<file path="src/rtl/i2s_capture_engine.sv">
// -----------------------------------------------------------------------------
// i2s_capture_engine
//
// Captures I2S audio words from the WM8731 ADC path and writes them to an
// external SRAM. All logic runs on the rising edge of the codec bit clock.
//
// Build option:
//   PEAK_METER_EN - when defined, tracks the per-channel peak magnitude of
//                   written words on o_peak_l / o_peak_r. When undefined,
//                   both peak outputs are tied to zero.
//
// Ports:
//   i_BCLK, i_rst       bit clock, asynchronous active-high reset
//   i_ADCLRCK, i_ADCDAT I2S word select (0 = left) and serial data, MSB first
//   i_start, i_stop     one-cycle control pulses (stop wins over start)
//   i_pause             level; holds capture at word boundaries
//   i_mode              00 left, 01 right, 10 stereo, 11 as 00 (latched on start)
//   i_end_addr          last writable address (latched on start)
//   o_SRAM_WE/DATA/ADDR SRAM write port; WE is active low for one cycle
//   o_busy, o_full      status; o_full is sticky until the next start
//   o_done              one-cycle pulse when a capture ends
//   o_words             words written in the current capture
//   o_state             IDLE=0, ARM=1, SHIFT=2, WRITE=3 (DONE reads 0)
//   o_peak_l, o_peak_r  peak magnitudes (see build option)
//
// Handshake: there is no backpressure. A write is presented when o_SRAM_WE is
// low; data and address are register outputs and stable for that whole cycle.
// -----------------------------------------------------------------------------
module i2s_capture_engine #(
    parameter int SAMPLE_W = 16,
    parameter int ADDR_W   = 20
) (
    input  logic                  i_BCLK,
    input  logic                  i_rst,
    input  logic                  i_ADCLRCK,
    input  logic                  i_ADCDAT,
    input  logic                  i_start,
    input  logic                  i_stop,
    input  logic                  i_pause,
    input  logic [1:0]            i_mode,
    input  logic [ADDR_W-1:0]     i_end_addr,
    output logic                  o_SRAM_WE,
    output logic [SAMPLE_W-1:0]   o_SRAM_DATA,
    output logic [ADDR_W-1:0]     o_SRAM_ADDR,
    output logic                  o_busy,
    output logic                  o_full,
    output logic                  o_done,
    output logic [ADDR_W:0]       o_words,
    output logic [1:0]            o_state,
    output logic [SAMPLE_W-2:0]   o_peak_l,
    output logic [SAMPLE_W-2:0]   o_peak_r
);

    localparam int CNT_W = $clog2(SAMPLE_W + 1);
    localparam logic [1:0] MODE_L  = 2'b00;
    localparam logic [1:0] MODE_R  = 2'b01;
    localparam logic [1:0] MODE_ST = 2'b10;
    localparam logic [ADDR_W:0] WORDS_MAX = {1'b1, {ADDR_W{1'b0}}};

    typedef enum logic [2:0] {
        S_IDLE  = 3'd0,
        S_ARM   = 3'd1,
        S_SHIFT = 3'd2,
        S_WRITE = 3'd3,
        S_DONE  = 3'd4
    } state_t;

    state_t              state_q, state_d;
    logic                prev_lrck_q;
    logic [1:0]          mode_q, mode_d;
    logic [ADDR_W-1:0]   end_addr_q, end_addr_d;
    logic [ADDR_W-1:0]   addr_q, addr_d;
    logic [ADDR_W:0]     words_q, words_d;
    logic                full_q, full_d;
    logic                done_q, done_d;
    logic                phase_q, phase_d;     // stereo: 0 = left expected next
    logic [SAMPLE_W-1:0] shift_q, shift_d;
    logic [CNT_W-1:0]    cnt_q, cnt_d;

    logic want_right;
    logic edge_hit;
    logic start_ok;

    // Channel currently wanted; during WRITE this is also the channel of the
    // word being written, because the phase only toggles at the end of WRITE.
    assign want_right = (mode_q == MODE_R) || ((mode_q == MODE_ST) && phase_q);
    assign edge_hit   = want_right ? (!prev_lrck_q && i_ADCLRCK)
                                   : (prev_lrck_q && !i_ADCLRCK);
    assign start_ok   = ((state_q == S_IDLE) || (state_q == S_DONE)) && i_start && !i_stop;

    always_ff @(posedge i_BCLK or posedge i_rst) begin
        if (i_rst) begin
            state_q     <= S_IDLE;
            prev_lrck_q <= 1'b0;
            mode_q      <= MODE_L;
            end_addr_q  <= '0;
            addr_q      <= '0;
            words_q     <= '0;
            full_q      <= 1'b0;
            done_q      <= 1'b0;
            phase_q     <= 1'b0;
            shift_q     <= '0;
            cnt_q       <= '0;
        end else begin
            state_q     <= state_d;
            prev_lrck_q <= i_ADCLRCK;
            mode_q      <= mode_d;
            end_addr_q  <= end_addr_d;
            addr_q      <= addr_d;
            words_q     <= words_d;
            full_q      <= full_d;
            done_q      <= done_d;
            phase_q     <= phase_d;
            shift_q     <= shift_d;
            cnt_q       <= cnt_d;
        end
    end

    always_comb begin
        state_d    = state_q;
        mode_d     = mode_q;
        end_addr_d = end_addr_q;
        addr_d     = addr_q;
        words_d    = words_q;
        full_d     = full_q;
        done_d     = 1'b0;
        phase_d    = phase_q;
        shift_d    = shift_q;
        cnt_d      = cnt_q;

        case (state_q)
            S_IDLE, S_DONE: begin
                if (start_ok) begin
                    state_d    = S_ARM;
                    mode_d     = (i_mode == 2'b11) ? MODE_L : i_mode;
                    end_addr_d = i_end_addr;
                    addr_d     = '0;
                    words_d    = '0;
                    full_d     = 1'b0;
                    phase_d    = 1'b0;
                end
            end
            S_ARM: begin
                if (i_stop) begin
                    state_d = S_DONE;
                    done_d  = 1'b1;
                end else if (!i_pause && edge_hit) begin
                    state_d = S_SHIFT;
                    cnt_d   = '0;
                end
            end
            S_SHIFT: begin
                if (i_stop) begin
                    // Partial word is dropped.
                    state_d = S_DONE;
                    done_d  = 1'b1;
                end else begin
                    shift_d = {shift_q[SAMPLE_W-2:0], i_ADCDAT};
                    cnt_d   = cnt_q + CNT_W'(1);
                    if (cnt_q == CNT_W'(SAMPLE_W - 1)) begin
                        state_d = S_WRITE;
                    end
                end
            end
            S_WRITE: begin
                // The write always completes; a stop only redirects the exit.
                words_d = (words_q == WORDS_MAX) ? words_q : words_q + 1'b1;
                if (addr_q == end_addr_q) begin
                    full_d  = 1'b1;
                    done_d  = 1'b1;
                    state_d = S_DONE;
                end else begin
                    addr_d  = addr_q + 1'b1;
                    phase_d = !phase_q;
                    state_d = i_stop ? S_DONE : S_ARM;
                    done_d  = i_stop;
                end
            end
            default: state_d = S_IDLE;
        endcase
    end

`ifdef PEAK_METER_EN
    logic [SAMPLE_W-2:0] peak_l_q, peak_l_d;
    logic [SAMPLE_W-2:0] peak_r_q, peak_r_d;
    logic [SAMPLE_W-1:0] neg_w;
    logic [SAMPLE_W-2:0] mag_w;

    assign neg_w = ~shift_q + SAMPLE_W'(1);

    // Magnitude of the two's complement word; the most negative value
    // has no positive counterpart and saturates to all ones.
    always_comb begin
        mag_w = shift_q[SAMPLE_W-2:0];
        if (shift_q[SAMPLE_W-1]) begin
            if (shift_q[SAMPLE_W-2:0] == '0) mag_w = '1;
            else                             mag_w = neg_w[SAMPLE_W-2:0];
        end
    end

    always_comb begin
        peak_l_d = peak_l_q;
        peak_r_d = peak_r_q;
        if (start_ok) begin
            peak_l_d = '0;
            peak_r_d = '0;
        end else if (state_q == S_WRITE) begin
            if (want_right) begin
                if (mag_w > peak_r_q) peak_r_d = mag_w;
            end else begin
                if (mag_w > peak_l_q) peak_l_d = mag_w;
            end
        end
    end

    always_ff @(posedge i_BCLK or posedge i_rst) begin
        if (i_rst) begin
            peak_l_q <= '0;
            peak_r_q <= '0;
        end else begin
            peak_l_q <= peak_l_d;
            peak_r_q <= peak_r_d;
        end
    end

    assign o_peak_l = peak_l_q;
    assign o_peak_r = peak_r_q;
`else
    assign o_peak_l = '0;
    assign o_peak_r = '0;
`endif

    assign o_SRAM_WE   = (state_q != S_WRITE);
    assign o_SRAM_DATA = shift_q;
    assign o_SRAM_ADDR = addr_q;
    assign o_busy      = (state_q == S_ARM) || (state_q == S_SHIFT) || (state_q == S_WRITE);
    assign o_full      = full_q;
    assign o_done      = done_q;
    assign o_words     = words_q;
    assign o_state     = (state_q == S_DONE) ? 2'b00 : state_q[1:0];

endmodule

</file>
<file path="config.mk">
export PLATFORM = asap7
export DESIGN_NAME = i2s_capture_engine
export DESIGN_NICKNAME = d
export VERILOG_FILES = /design/src/rtl/i2s_capture_engine.sv
export SDC_FILE = /design/constraint.sdc
export NUM_CORES = 1
export LEC_CHECK = 0
export ABC_CLOCK_PERIOD_IN_PS = 330
export BUFFER_PORTS_ARGS = -buffer_cell BUFx2_ASAP7_75t_R
export CORE_MARGIN = 1.2
export CORE_UTILIZATION = 35
export CORNER = TC
export DETAILED_ROUTE_END_ITERATION = 16
export GPL_ROUTABILITY_DRIVEN = 0
export PLACE_DENSITY_LB_ADDON = 0.12
export SLEW_MARGIN = 15
export SYNTH_ARGS = -nofsm -noshare
export SYNTH_HDL_FRONTEND = slang
export SYNTH_SLANG_ARGS = --single-unit
</file>
<file path="constraint.sdc">
# times in ps, capacitances in fF
create_clock -name i_BCLK -period 330 [get_ports i_BCLK]
set_clock_uncertainty 5 [all_clocks]
set_input_delay 33 -clock i_BCLK [delete_from_list [all_inputs] [get_ports i_BCLK]]
set_output_delay 33 -clock i_BCLK [all_outputs]
set_load 2 [all_outputs]
</file>
Word level (Yosys, flattened, before mapping)
Index checks and enable logic that the tools add are counted.
Storage, ports and cells
  flip-flop bits (word level): 91
  bits of input ports: 29
  word-level logic and storage cells: 91
Cells by class
  add/sub/neg operators: 3
  eq/ne operators: 20
  muxes and demuxes: 29
  bitwise gates (word level): 1
  reductions and logical operators: 27
Operator list (number)
  2-to-1 mux 21 bit: 2
  one-hot mux 21 bit (2 select lines): 1
  2-to-1 mux 20 bit: 2
  one-hot mux 20 bit (2 select lines): 1
  adder 21 x 1 -> 21 bit (second input constant): 1
  equality test 21 bit (second input constant): 1
  2-to-1 mux 3 bit: 7
  adder 20 x 1 -> 20 bit (second input constant): 1
  equality test 20 bit: 1
  2-to-1 mux 5 bit: 3
  != test 2 bit (second input constant): 7
  one-hot mux 3 bit (4 select lines): 1
  AND reduction 3 bit: 4
  one-hot mux 5 bit (2 select lines): 1
  equality test 3 x 2 -> 1 bit (second input constant): 2
  logical AND 1 bit: 6
  2-to-1 mux 1 bit: 6
  != test 3 bit (second input constant): 2
  one-hot mux 1 bit (2 select lines): 3
  adder 5 x 1 -> 5 bit (second input constant): 1
  equality test 5 x 4 -> 1 bit (second input constant): 1
  zero test 1 bit: 5
  equality test 2 bit (second input constant): 2
  logical OR 1 bit: 4
  other kinds (11): 15

Logic depth before layout (Yosys ltp)
Gate-level depths: netlist of run 1.
  depth in word-level cells: 8
  depth in mapped cells: 9

Least setup slack after synthesis of run 1
No wires, ideal clock.
  path kind: flip-flop to flip-flop
  start: register addr_q[3] (netlist: o_SRAM_ADDR[3])
  end: register addr_q[19] (netlist: o_SRAM_ADDR[19])
  library setup time: 18.5 ps
  data arrival time: 351.5 ps
  setup slack: -44.9 ps
  stages on the path, launching flop included: 7
  clock period less this slack: 374.9 ps
  cells stage by stage: DFFASRHQNx1 -> OR5x1 -> OR5x1 -> OR5x1 -> OR4x1 -> AOI21x1 -> OR3x2
On the way
  word-level cells in the longest chain between the ends: 3
  elaborated cells on any way between the ends: 6
  classes of those cells: 1 x add/sub; 2 x eq/ne; 2 x mux; 1 x reduce/logical
RTL lines
  from (decl): RTL line 72  | logic [ADDR_W-1:0] addr_q, addr_d;
  from (signal assigned): RTL line 109  | addr_q <= addr_d;
  adder 20 x 1 -> 20 bit or equality test 20 bit (tied branches): RTL line 173, 168
  2-to-1 mux 20 bit or != test 2 bit (tied branches)
  one-hot mux 20 bit (2 select lines) or AND reduction 3 bit (tied branches)
Several ways; a longest one is shown, not always the timed one. The select of a mux whose other input is x is not followed.
A chain may end at the register's enable or synchronous reset.

Final worst setup path of run 1
  start: register words_q[4] (netlist: o_words[4])
  end: register words_q[17] (netlist: o_words[17])
On the way
  word-level cells in the longest chain between the ends: 3
  elaborated cells on any way between the ends: 6
  classes of those cells: 1 x add/sub; 2 x eq/ne; 2 x mux; 1 x reduce/logical
RTL lines
  from (decl): RTL line 73  | logic [ADDR_W:0] words_q, words_d;
  from (signal assigned): RTL line 110  | words_q <= words_d;
  adder 21 x 1 -> 21 bit or equality test 21 bit (tied branches): RTL line 167  | words_d = (words_q == WORDS_MAX) ? words_q : words_q + 1'b1;
  2-to-1 mux 21 bit or != test 2 bit (tied branches)
  one-hot mux 21 bit (2 select lines) or AND reduction 3 bit (tied branches)
Several ways; a longest one is shown, not always the timed one. The select of a mux whose other input is x is not followed.

==> summary.txt, run 1 <==
Core Region: 209 µm²
Top Metal Used: M5
die area: 292 µm²
min cycle time layout: 323 ps
share of layout cells above drive strength 1: 40.9%
clock buffer count from CTS: 9
DRT iter0 DRCs: 162
DR pass1 iterations: 4
reg2reg start: o_words[4]
setup violators final: 0
Ys Warns: 1
Cell Rows: 53
Worst Setup SP: o_words[4]
Final #Nets: 856
status: finished, final reports clean
routed wl M4: 138 µm
Worst setup SP type: flip-flop
CTS max path bufs: 2
count leader, synth: DFFASRHQNx1
#FFs+latches synth: 91
synth top area cells: DFFASRHQNx1 46%, OA21x2 8.0%, BUFx2 5.7%, XNOR2x2 5.1%, INVx1 4.6%
Worst Setup End Kind: flip-flop
Fin Hold WS: 3.41 ps
R2R Path End: o_words[17]
final core occ: 46.6%
total number of vias: 5871
gr ovfl total: 0
pwr dens: 10200 mW/mm²
area leader, netlist: DFFASRHQNx1
async set-reset flop share out of synthesis: 100%
htree depth: 3
CTS tree: built
Worst Setup Path Type: flip-flop to flip-flop
global-route wire length before repair: 2.66 mm
Hold Vio Cnt, Final: 0
# diodes: 0
routed length on M2: 747 µm
chip width: 17.1 µm
GRT Overall Usage: 7.15%
largest net degree at the start of global routing: 69
wire length per cell: 1.82 µm
Hold Crit Class: input pin to asynchronous set/reset pin
Distinct cells, synth: 31
Mapped Cells: 549
Slew @ Worst Pin: 132 ps
via-per-instance ratio: 6.26
Register Area: 34.5 µm²
Final Cycle Share: 97.9%
Synth top area share: 45.6%
Clk Latency, worst-skew pair: 67 ps
max-cap viol count: 0
area delta synth->final: 29.2%
DP HPWL: 1.29 mm
Top FF cell, synth: DFFASRHQNx1
CTS sink count: 91
Netlist Area Pre-Place: 75.6 µm²
max-slew violations: 0
Post-synth top cells: 91 x DFFASRHQNx1, 80 x INVx1, 59 x BUFx2, 59 x OA21x2, 37 x AO21x1
Total Routed Length: 1.71 mm
# fillers: 1190
syn_area_per_cell: 0.138 µm²
DRC: 0
Worst Path Required: 374 ps
M3 WL: 751 µm
CTS Root Cell: BUFx4
chip height: 17.1 µm
sequential area share after synthesis: 45.6%
I/O pins: 122
crit path DAT: 367 ps
Initial Util: 36.1%
CP endpoint: o_words[17]
setup_tns: 0 ps
crit path max fanout: 4
Port-buffer cells: 91
multi-input logic area: 33.1 µm²
R2R Setup Slk: 7 ps
Peak VDD IR: 2810 µV
Lkg Pwr: 80.1 nW
clk slew on worst S/H paths: 30 ps
vias in the first global route: 5424
Rel. slew slack: 58.9%
Peak Freq: 3.10 GHz
post-route ant nets: 0
RSZ-0062 raised after global routing: yes
Reg2Reg Depth: 6
[metrics by stage]
step	instances	power, mW	cell area, µm²	setup slack (ps)
floorplan	668	0.725	80.9	-44.4
global placement	858	0.798	91.0	-6.71
detailed placement	858	0.800	91.0	-7.84
CTS	929	1.00	96.9	1.35
global route	938	1.04	97.7	-0.379
finish	938	0.994	97.7	7.08
[flip-flops by register name, indices dropped and copies added, names as in the netlist]
register,count
cnt_q,5
end_addr_q,20
mode_q,2
o_SRAM_ADDR,20
o_SRAM_DATA,16
o_done,1
o_full,1
o_words,21
phase_q,1
prev_lrck_q,1
state_q,3
[routing by layer]
metal,up-vias,global-route usage (%)
M4,72,2.28
M2,3264,17.6
M3,290,13.0
M7,-,0
M1,2245,-
M6,0,0
M5,0,2.38
[worst min path at each step]
stage              start              to  depth (start not counted)
3_3_place_gp   i_ADCLRCK     prev_lrck_q                          1
5_1_grt            i_rst  o_SRAM_ADDR[9]                          4
6_report           i_rst  o_SRAM_ADDR[9]                          4
4_1_cts          i_start      state_q[0]                          4
2_1_floorplan  i_ADCLRCK     prev_lrck_q                          0
3_5_place_dp   i_ADCLRCK     prev_lrck_q                          1
[layout make-up]
cell class | instances | share of cell area, %
repair buffers | 208 | 16.7
well taps | 106 | 3.16
inverters | 80 | 3.63
clock buffers | 11 | 1.19
tie cells | 121 | 5.42
clock inverters | 5 | 0.657
flip-flops and latches | 91 | 35.3
multi-input cells | 316 | 33.9
[worst max-delay path, stage by stage (launching register included)]
cell	delay, ps
DFFASRHQNx1	67
OR5x1	57
OR3x1	39
OR3x1	34
OR4x1	52
XNOR2x2	34
AND2x2	19
[what timing repair did]
action                                  in CTS  in global routing
gates resized for setup                      0                  2
hold endpoints to repair                    49                  1
pin swaps                                    1                  3
gates cloned                                 0                  0
endpoints found under the setup margin       5                 10
setup buffers                                3                  8
hold buffers                                52                  1
[report_power, final]
part / total [mW] / switching (mW) / leakage, nW / internal (mW)
logic: 0.405 / 0.179 / 64.0 / 0.226
clock network: 0.189 / 0.118 / 1.88 / 0.0703
registers: 0.401 / 0.0535 / 14.2 / 0.347
[kinds of logic after synthesis]
logic type,synth area share [%]
AO/OA/AOI/OAI,21.2
AND/OR/NAND/NOR,17.5
buffers and inverters,10.5
flip-flops,45.6
XOR/XNOR,5.09
other,0.116
[cell usage in the layout, fill, tap and decap left out, types with 2 or more instances in the layout]
cell,synthesis,final
AO21x1,37,36
OAI21x1,18,18
BUFx4,0,9
OR4x1,11,11
AND4x1,12,12
XNOR2x2,24,24
AND2x2,10,10
BUFx2,59,145
INVx3,0,4
OR3x1,23,23
AO22x1,10,10
AOI21x1,7,7
OA21x2,59,59
AND3x1,22,22
INVx1,80,78
OA211x2,5,5
AO221x1,6,6
DFFASRHQNx1,91,91
TIEHIx1,1,91
NOR2x1,11,11
AO32x1,4,4
OR2x2,12,12
TIELOx1,1,30
OR5x1,5,5
NAND2x1,32,32
BUFx6f,1,4
BUFx3,0,59
AND5x1,2,2
Power figures use the tool's default switching activity.
==> inputs of run 2 (changes only) <==
ABC_AREA = 1   (was default)
==> run 2 against run 1 <==
Critical path depth shrank 2. Area after synthesis grew 21%. Global-route usage is essentially flat. Cell area grew 12%. Sequential power grew 11%. Setup slack gained 6.5 ps. Sequential share of layout area shrank 3.8 points. Power grew 30%.
==> summary.txt, run 2 <==
max reg flops: 21 (unchanged)
area delta synth->final: 19.3%
DRT iter0 DRCs: 121 (-25%)
Switch Pwr: 0.565 mW (+61%)
Mapped Cells: 696 (+27%)
post-CTS setup repair buffer count: 0 (-3)
status: finished, final reports clean
#FFs+latches synth: 91 (unchanged)
chip width: 18.6 µm (+8.7%)
most frequent cells in the layout: 142 x BUFx2, 91 x DFFASRHQNx1, 91 x TIEHIx1
share of layout cells above drive strength 1: 27.8% (-13 points)
hold path startpoint: i_pause
wire length per cell: 1.92 µm (+5.5%)
Peak VDD IR: 3980 µV (+42%)
clk slew on worst S/H paths: 28 ps (-2 ps)
Flop pwr share: 34.5% (-5.8 points)
CTS Root Cell: BUFx4
Total Routed Length: 2.01 mm (+18%)
Switching Fraction: 43.6% (+8.3 points)
clock buffer count from CTS: 9 (unchanged)
I/O pins: 122 (unchanged)
Netlist Area Pre-Place: 91.7 µm² (+21%)
GRT Overall Usage: 7.19% (+0.041 points)
combinational power share: 48.9% (+8.2 points)
crit-path cells: INVx3, AND3x4, INVx4, BUFx2
htree depth: 3 (unchanged)
XOR/XNOR Fraction of Synth Area: 5.44% (+0.35 points)
Final #Nets: 953 (+11%)
die area: 346 µm² (+18%)
area leader, netlist: DFFASRHQNx1
M3 WL: 978 µm (+30%)
Hold Crit Class: input pin to flip-flop
vias in the first global route: 6415 (+18%)
Core Region: 257 µm² (+23%)
Post-synth top cells: 91 x DFFASRHQNx1, 87 x INVx1, 79 x NOR2x1
setup_tns: 0 ps (unchanged)
Rel. slew slack: 63.3% (+4.5 points)
post-route ant nets: 0 (unchanged)
pwr dens: 11900 mW/mm² (+16%)
CTS tree: built
Pwr Total: 1.30 mW (+30%)
largest net degree at the start of global routing: 59 (-14%)
setup violators final: 0 (unchanged)
Worst Setup Path Type: flip-flop to output port
routed wl M4: 148 µm (+7.2%)
Worst setup SP type: flip-flop
internal power: 0.732 mW (+14%)
total number of vias: 6641 (+13%)
RSZ-0062 raised after global routing: no
CTS max path bufs: 2 (unchanged)
routed length on M2: 828 µm (+11%)
largest family of logic cells by synthesized area: simple AND/OR/NAND/NOR gates
Peak Freq: 3.16 GHz (+2.1%)
Cell Rows: 59 (+11%)
Worst Setup End Kind: output port
Synth top area share: 37.6% (-8.0 points)
via-per-instance ratio: 6.34 (+1.3%)
chip height: 18.6 µm (+8.7%)
DP HPWL: 1.50 mm (+17%)
Top FF cell, synth: DFFASRHQNx1
synth top area cells: DFFASRHQNx1 38%, NOR2x1 7.5%, NAND2x1 6.5%, OAI21x1 5.8%, NAND3x1 5.8%
global-route wire length before repair: 3.23 mm (+21%)
Hold Vio Cnt, Final: 0 (unchanged)
gr ovfl total: 0 (unchanged)
max-slew violations: 0 (unchanged)
Worst Path Required: 292 ps (-82 ps)
Ys Warns: 1 (unchanged)
most common cell after layout, fill and taps aside: BUFx2
CP top delay family: buffers and inverters
reg2reg start: o_SRAM_ADDR[2]
Lkg Pwr: 79.6 nW (-0.63%)
crit path DAT: 278 ps (-89 ps)
Adder-Cell Fraction of Synth Area: 0% (unchanged)
syn_area_per_cell: 0.132 µm² (-4.3%)
Worst Setup SP: state_q[0]
Port-buffer cells: 91 (unchanged)
min cycle time layout: 316 ps (-6.51 ps)
async set-reset flop share out of synthesis: 100% (unchanged)
count leader, synth: DFFASRHQNx1
area fraction in and, or, nand and nor cells after synthesis: 30.4% (+13 points)
Clk Latency, worst-skew pair: 67 ps (about the same)
Slew @ Worst Pin: 117 ps (-14.4 ps)
sequential area share after synthesis: 37.6% (-8.0 points)
DR pass1 iterations: 3 (-1)
DRC: 0 (unchanged)
clock network power share: 16.6% (-2.4 points)
Initial Util: 35.7% (-0.45 points)
Critical path buffers and inverters: 3 (+3)
Final Cycle Share: 95.9% (-2.0 points)
CTS sink count: 91 (unchanged)
crit path max fanout: 22 (+18)
max incr delay on CP: 75 ps (+9 ps)
max-cap viol count: 0 (unchanged)
Slowest cell on crit path: DFFASRHQNx1
post-synthesis compound-gate area fraction: 15.7% (-5.5 points)
Distinct cells, synth: 35 (+13%)
# diodes: 0 (unchanged)
Top Metal Used: M5
[run 2: cell count changes after synthesis, moves of 14 or more]
cell / before / now
NAND3x1: 1 / 33
NAND2x1: 32 / 68
AO21x1: 37 / 53
OR3x1: 23 / 6
NOR2x1: 11 / 79
AND2x2: 10 / 24
OA21x2: 59 / 7
AND3x1: 22 / 45
OAI21x1: 18 / 46
[run 2: routing by layer]
metal / track usage [%] / vias up
M4: 2.12 / 76
M6: 0 / 0
M7: 0 / -
M5: 1.61 / 0
M3: 14.5 / 305
M2: 16.8 / 3747
M1: - / 2513
[run 2: worst register-to-register path, stage by stage, from the launching register on]
cell         delay (ps)
DFFASRHQNx1          86
NOR2x1               34
NAND2x2              23
NOR2x2               26
NAND2x2              18
BUFx3                26
NOR2x1               17
NAND2x1              13
AOI21x1              16
OAI21x1              15
NAND2x1              15
[run 2: worst paths after layout]
kind | slack [ps] | endpoint | cells past startpoint
setup reg to reg | 23 | o_SRAM_ADDR[16] | 10
hold reg to reg | 57 | mode_q[0] | 1
max in group asynchronous | 199 | o_SRAM_ADDR[14] | 5
hold / removal | 4 | state_q[0] | 5
min in group asynchronous | 9 | o_SRAM_DATA[6] | 4
setup / recovery | 14 | o_SRAM_WE | 4
[run 2: final cells by class]
type                       count  area (µm²)
tap                          118        3.44
inverter                      95        4.43
clock buffer                  14        1.75
sequential                    91        34.5
tie                          121        5.29
timing repair buffer         162        12.5
clock inverter                 2       0.175
multi-input combinational    444        47.3
fill                        1379         148
[run 2: stage by stage]
stage / std cells / setup WS [ps] / hold WS, ps / util [%] / area [µm²]
2_1_floorplan: 815 / 30.1 / 17.6 / - / 96.9
3_3_place_gp: 982 / 30.7 / 37.4 / 40.4 / 104
3_5_place_dp: 982 / 26.7 / 37.5 / 40.4 / 104
4_1_cts: 1047 / 14.4 / 1.21 / 42.5 / 109
5_1_grt: 1047 / 1.19 / 1.15 / 42.5 / 109
6_report: 1047 / 13.6 / 4.15 / 42.5 / 109
[run 2: cell families (layout without fill, tap and decap cells)]
| kind of cell | Yosys count | after routing |
|---|---|---|
| and+or+nand+nor | 278 | 278 |
| AOI/OAI and AO/OA | 135 | 135 |
| buffers and inverters | 159 | 273 |
| xor gates and xnor gates | 31 | 31 |
| other | 2 | 121 |
| DFF | 91 | 91 |
[run 2: power groups by stage]
stage               clock network (mW)  registers, mW  logic (mW)
floorplan                            0          0.436       0.557
global route                     0.231          0.455       0.670
global placement                     0          0.455       0.626
finish                           0.216          0.447       0.634
detailed placement                   0          0.456       0.630
CTS                              0.221          0.448       0.641
[run 2: repair_timing]
action,CTS,global route
hold buffers,50,0
endpoints found under the setup margin,1,0
endpoints found under the hold margin,59,0
resized for setup,0,0
==> inputs of run 3 (changes only) <==
==> constraint.sdc (replaced) <==
# times in ps, capacitances in fF
create_clock -name i_BCLK -period 330 [get_ports i_BCLK]
set_clock_uncertainty 5 [all_clocks]
set_input_delay 49.5 -clock i_BCLK [delete_from_list [all_inputs] [get_ports i_BCLK]]
set_output_delay 49.5 -clock i_BCLK [all_outputs]
set_load 2 [all_outputs]
==> run 3 against run 2 <==
Hold slack improved by 2.0 ps. Largest cell class unchanged. Cell area is 0.85% lower. Final cell count fell by 1.6%. Die area is the same.
==> summary.txt, run 3 (synthesis results as in run 2) <==
Cell Rows: 59 (unchanged)
Port-buffer cells: 91 (unchanged)
Slowest cell on crit path: DFFASRHQNx1
# diodes: 0 (unchanged)
max reg flops: 21 (unchanged)
min cycle time layout: 314 ps (-1.97 ps)
clk slew on worst S/H paths: 28 ps (about the same)
RSZ-0062 raised after global routing: no
htree depth: 3 (unchanged)
pwr dens: 12000 mW/mm² (+0.96%)
global-route wire length before repair: 3.16 mm (-2.0%)
chip height: 18.6 µm (unchanged)
crit path DAT: 260 ps (-18 ps)
Fin Hold WS: 6.19 ps (+2.04 ps)
Lkg Pwr: 79.2 nW (-0.49%)
Worst Setup End Kind: output port
CTS sink count: 91 (unchanged)
CTS max path bufs: 2 (unchanged)
hold path startpoint: i_stop
Hold Vio Cnt, Final: 0 (unchanged)
share of layout cells above drive strength 1: 26.4% (-1.3 points)
most frequent cells in the layout: 116 x BUFx2, 91 x DFFASRHQNx1, 91 x TIEHIx1
Hold Crit Class: input pin to flip-flop
Worst setup SP type: flip-flop
CP endpoint: o_SRAM_WE
max-slew violations: 0 (unchanged)
Switching Fraction: 44.6% (+1.0 points)
CTS tree: built
crit-path cells: INVx3, AND3x4, INVx8, BUFx2
Final Cycle Share: 95.3% (-0.60 points)
setup_tns: 0 ps (unchanged)
I/O pins: 122 (unchanged)
setup violators final: 0 (unchanged)
Pwr Total: 1.30 mW (about the same)
Peak Freq: 3.18 GHz (+0.63%)
GRT Overall Usage: 7.06% (-0.14 points)
CP top delay family: flip-flops
max incr delay on CP: 73 ps (-2 ps)
Initial Util: 35.7% (unchanged)
reg2reg start: o_SRAM_ADDR[2]
vias in the first global route: 6178 (-3.7%)
Reg2Reg Depth: 10 (unchanged)
area delta synth->final: 18.3%
Switch Pwr: 0.579 mW (+2.5%)
Slew @ Worst Pin: 90.6 ps (-26.7 ps)
wire length per cell: 1.94 µm (+0.89%)
Final #Nets: 936 (-1.8%)
DR pass1 iterations: 2 (-1)
Peak VDD IR: 5040 µV (+27%)
largest net degree at the start of global routing: 49 (-17%)
DRT iter0 DRCs: 116 (-4.1%)
crit path max fanout: 14 (-36%)
Clk Latency, worst-skew pair: 68 ps (about the same)
Worst Path Required: 276 ps (-16 ps)
Worst Setup Path Type: flip-flop to output port
CTS Root Cell: BUFx4
Total Routed Length: 2.00 mm (-0.75%)
chip width: 18.6 µm (unchanged)
R2R Setup Slk: 24 ps (about the same)
internal power: 0.719 mW (-1.7%)
Worst path depth: 4 (unchanged)
die area: 346 µm² (unchanged)
status: finished, final reports clean
total number of vias: 6426 (-3.2%)
Critical path buffers and inverters: 3 (unchanged)
max-cap viol count: 0 (unchanged)
combinational power share: 49.3% (+0.4 points)
clock network power share: 16.4% (-0.2 points)
R2R Path End: o_SRAM_ADDR[17]
Worst Setup SP: state_q[0]
Core Region: 257 µm² (unchanged)
post-route ant nets: 0 (unchanged)
# fillers: 1333 (-3.3%)
DRC: 0 (unchanged)
clock buffer count from CTS: 9 (unchanged)
Flop pwr share: 34.3% (-0.2 points)
most common cell after layout, fill and taps aside: BUFx2
gr ovfl total: 0 (unchanged)
via-per-instance ratio: 6.24 (-1.6%)
DP HPWL: 1.52 mm (+1.2%)
Rel. slew slack: 71.7% (+8.4 points)
## run 3: changes by cell type in the layout (fill, tap and decap cells not counted), sizes merged
cell / delta
BUF: -21
CKINVDC: +1
INV: +3
## run 3: timing repair
| item | CTS | global route |
|---|---|---|
| endpoints found under the setup margin | 1 | 1 |
| cloned | 0 | 1 |
| setup buffers | 2 | 0 |
| hold endpoints to repair | 46 | 1 |
| hold buffers | 24 | 1 |
| resized for setup | 1 | 3 |
## run 3: worst min-delay path by stage
stage | endpoint | depth (start not counted)
after floorplan | prev_lrck_q | 0
after CTS | o_SRAM_DATA[0] | 3
final | o_done | 3
after detailed placement | prev_lrck_q | 1
after global placement | prev_lrck_q | 1
after global routing | o_done | 3
## run 3: layout make-up
class	count	area [µm²]	share of cell area [%]
multi-input combinational	444	47.3	43.6
sequential	91	34.5	31.8
timing repair buffer	144	11.3	10.4
tie	121	5.29	4.88
inverter	95	4.49	4.14
tap	118	3.44	3.17
clock buffer	11	1.33	1.22
clock inverter	5	0.729	0.672
timing repair inverter	1	0.0875	0.0806
## run 3: worst min-delay path, cell delays in order
cell and delay, ps:
BUFx2 18, NAND2x1 18, NAND2x1 10
## run 3: power groups by stage
| stage | Clock [mW] | Sequential, mW | Combinational [mW] |
|---|---|---|---|
| 2_1_floorplan | 0 | 0.436 | 0.557 |
| 3_3_place_gp | 0 | 0.454 | 0.629 |
| 3_5_place_dp | 0 | 0.455 | 0.633 |
| 4_1_cts | 0.218 | 0.446 | 0.645 |
| 5_1_grt | 0.228 | 0.453 | 0.676 |
| 6_report | 0.213 | 0.445 | 0.640 |
## run 3: per-layer routing
layer	wire length [µm]	GRT usage (%)	vias to the layer above
M7	0	0	-
M6	0	0	0
M5	64	2.05	0
M4	148	2.00	72
M3	961	13.9	297
M2	823	16.6	3578
M1	-	-	2479
## run 3: metrics by stage
| step | cell area, µm² | util, % | setup slack, ps | cells |
|---|---|---|---|---|
| finish | 108 | 42.2 | 15.6 | 1030 |
| global route | 108 | 42.2 | 3.51 | 1030 |
| CTS | 108 | 42.1 | 1.56 | 1028 |
| detailed placement | 104 | 40.6 | 27.2 | 987 |
| global placement | 104 | 40.6 | 30.4 | 987 |
| floorplan | 96.9 | - | 30.1 | 815 |
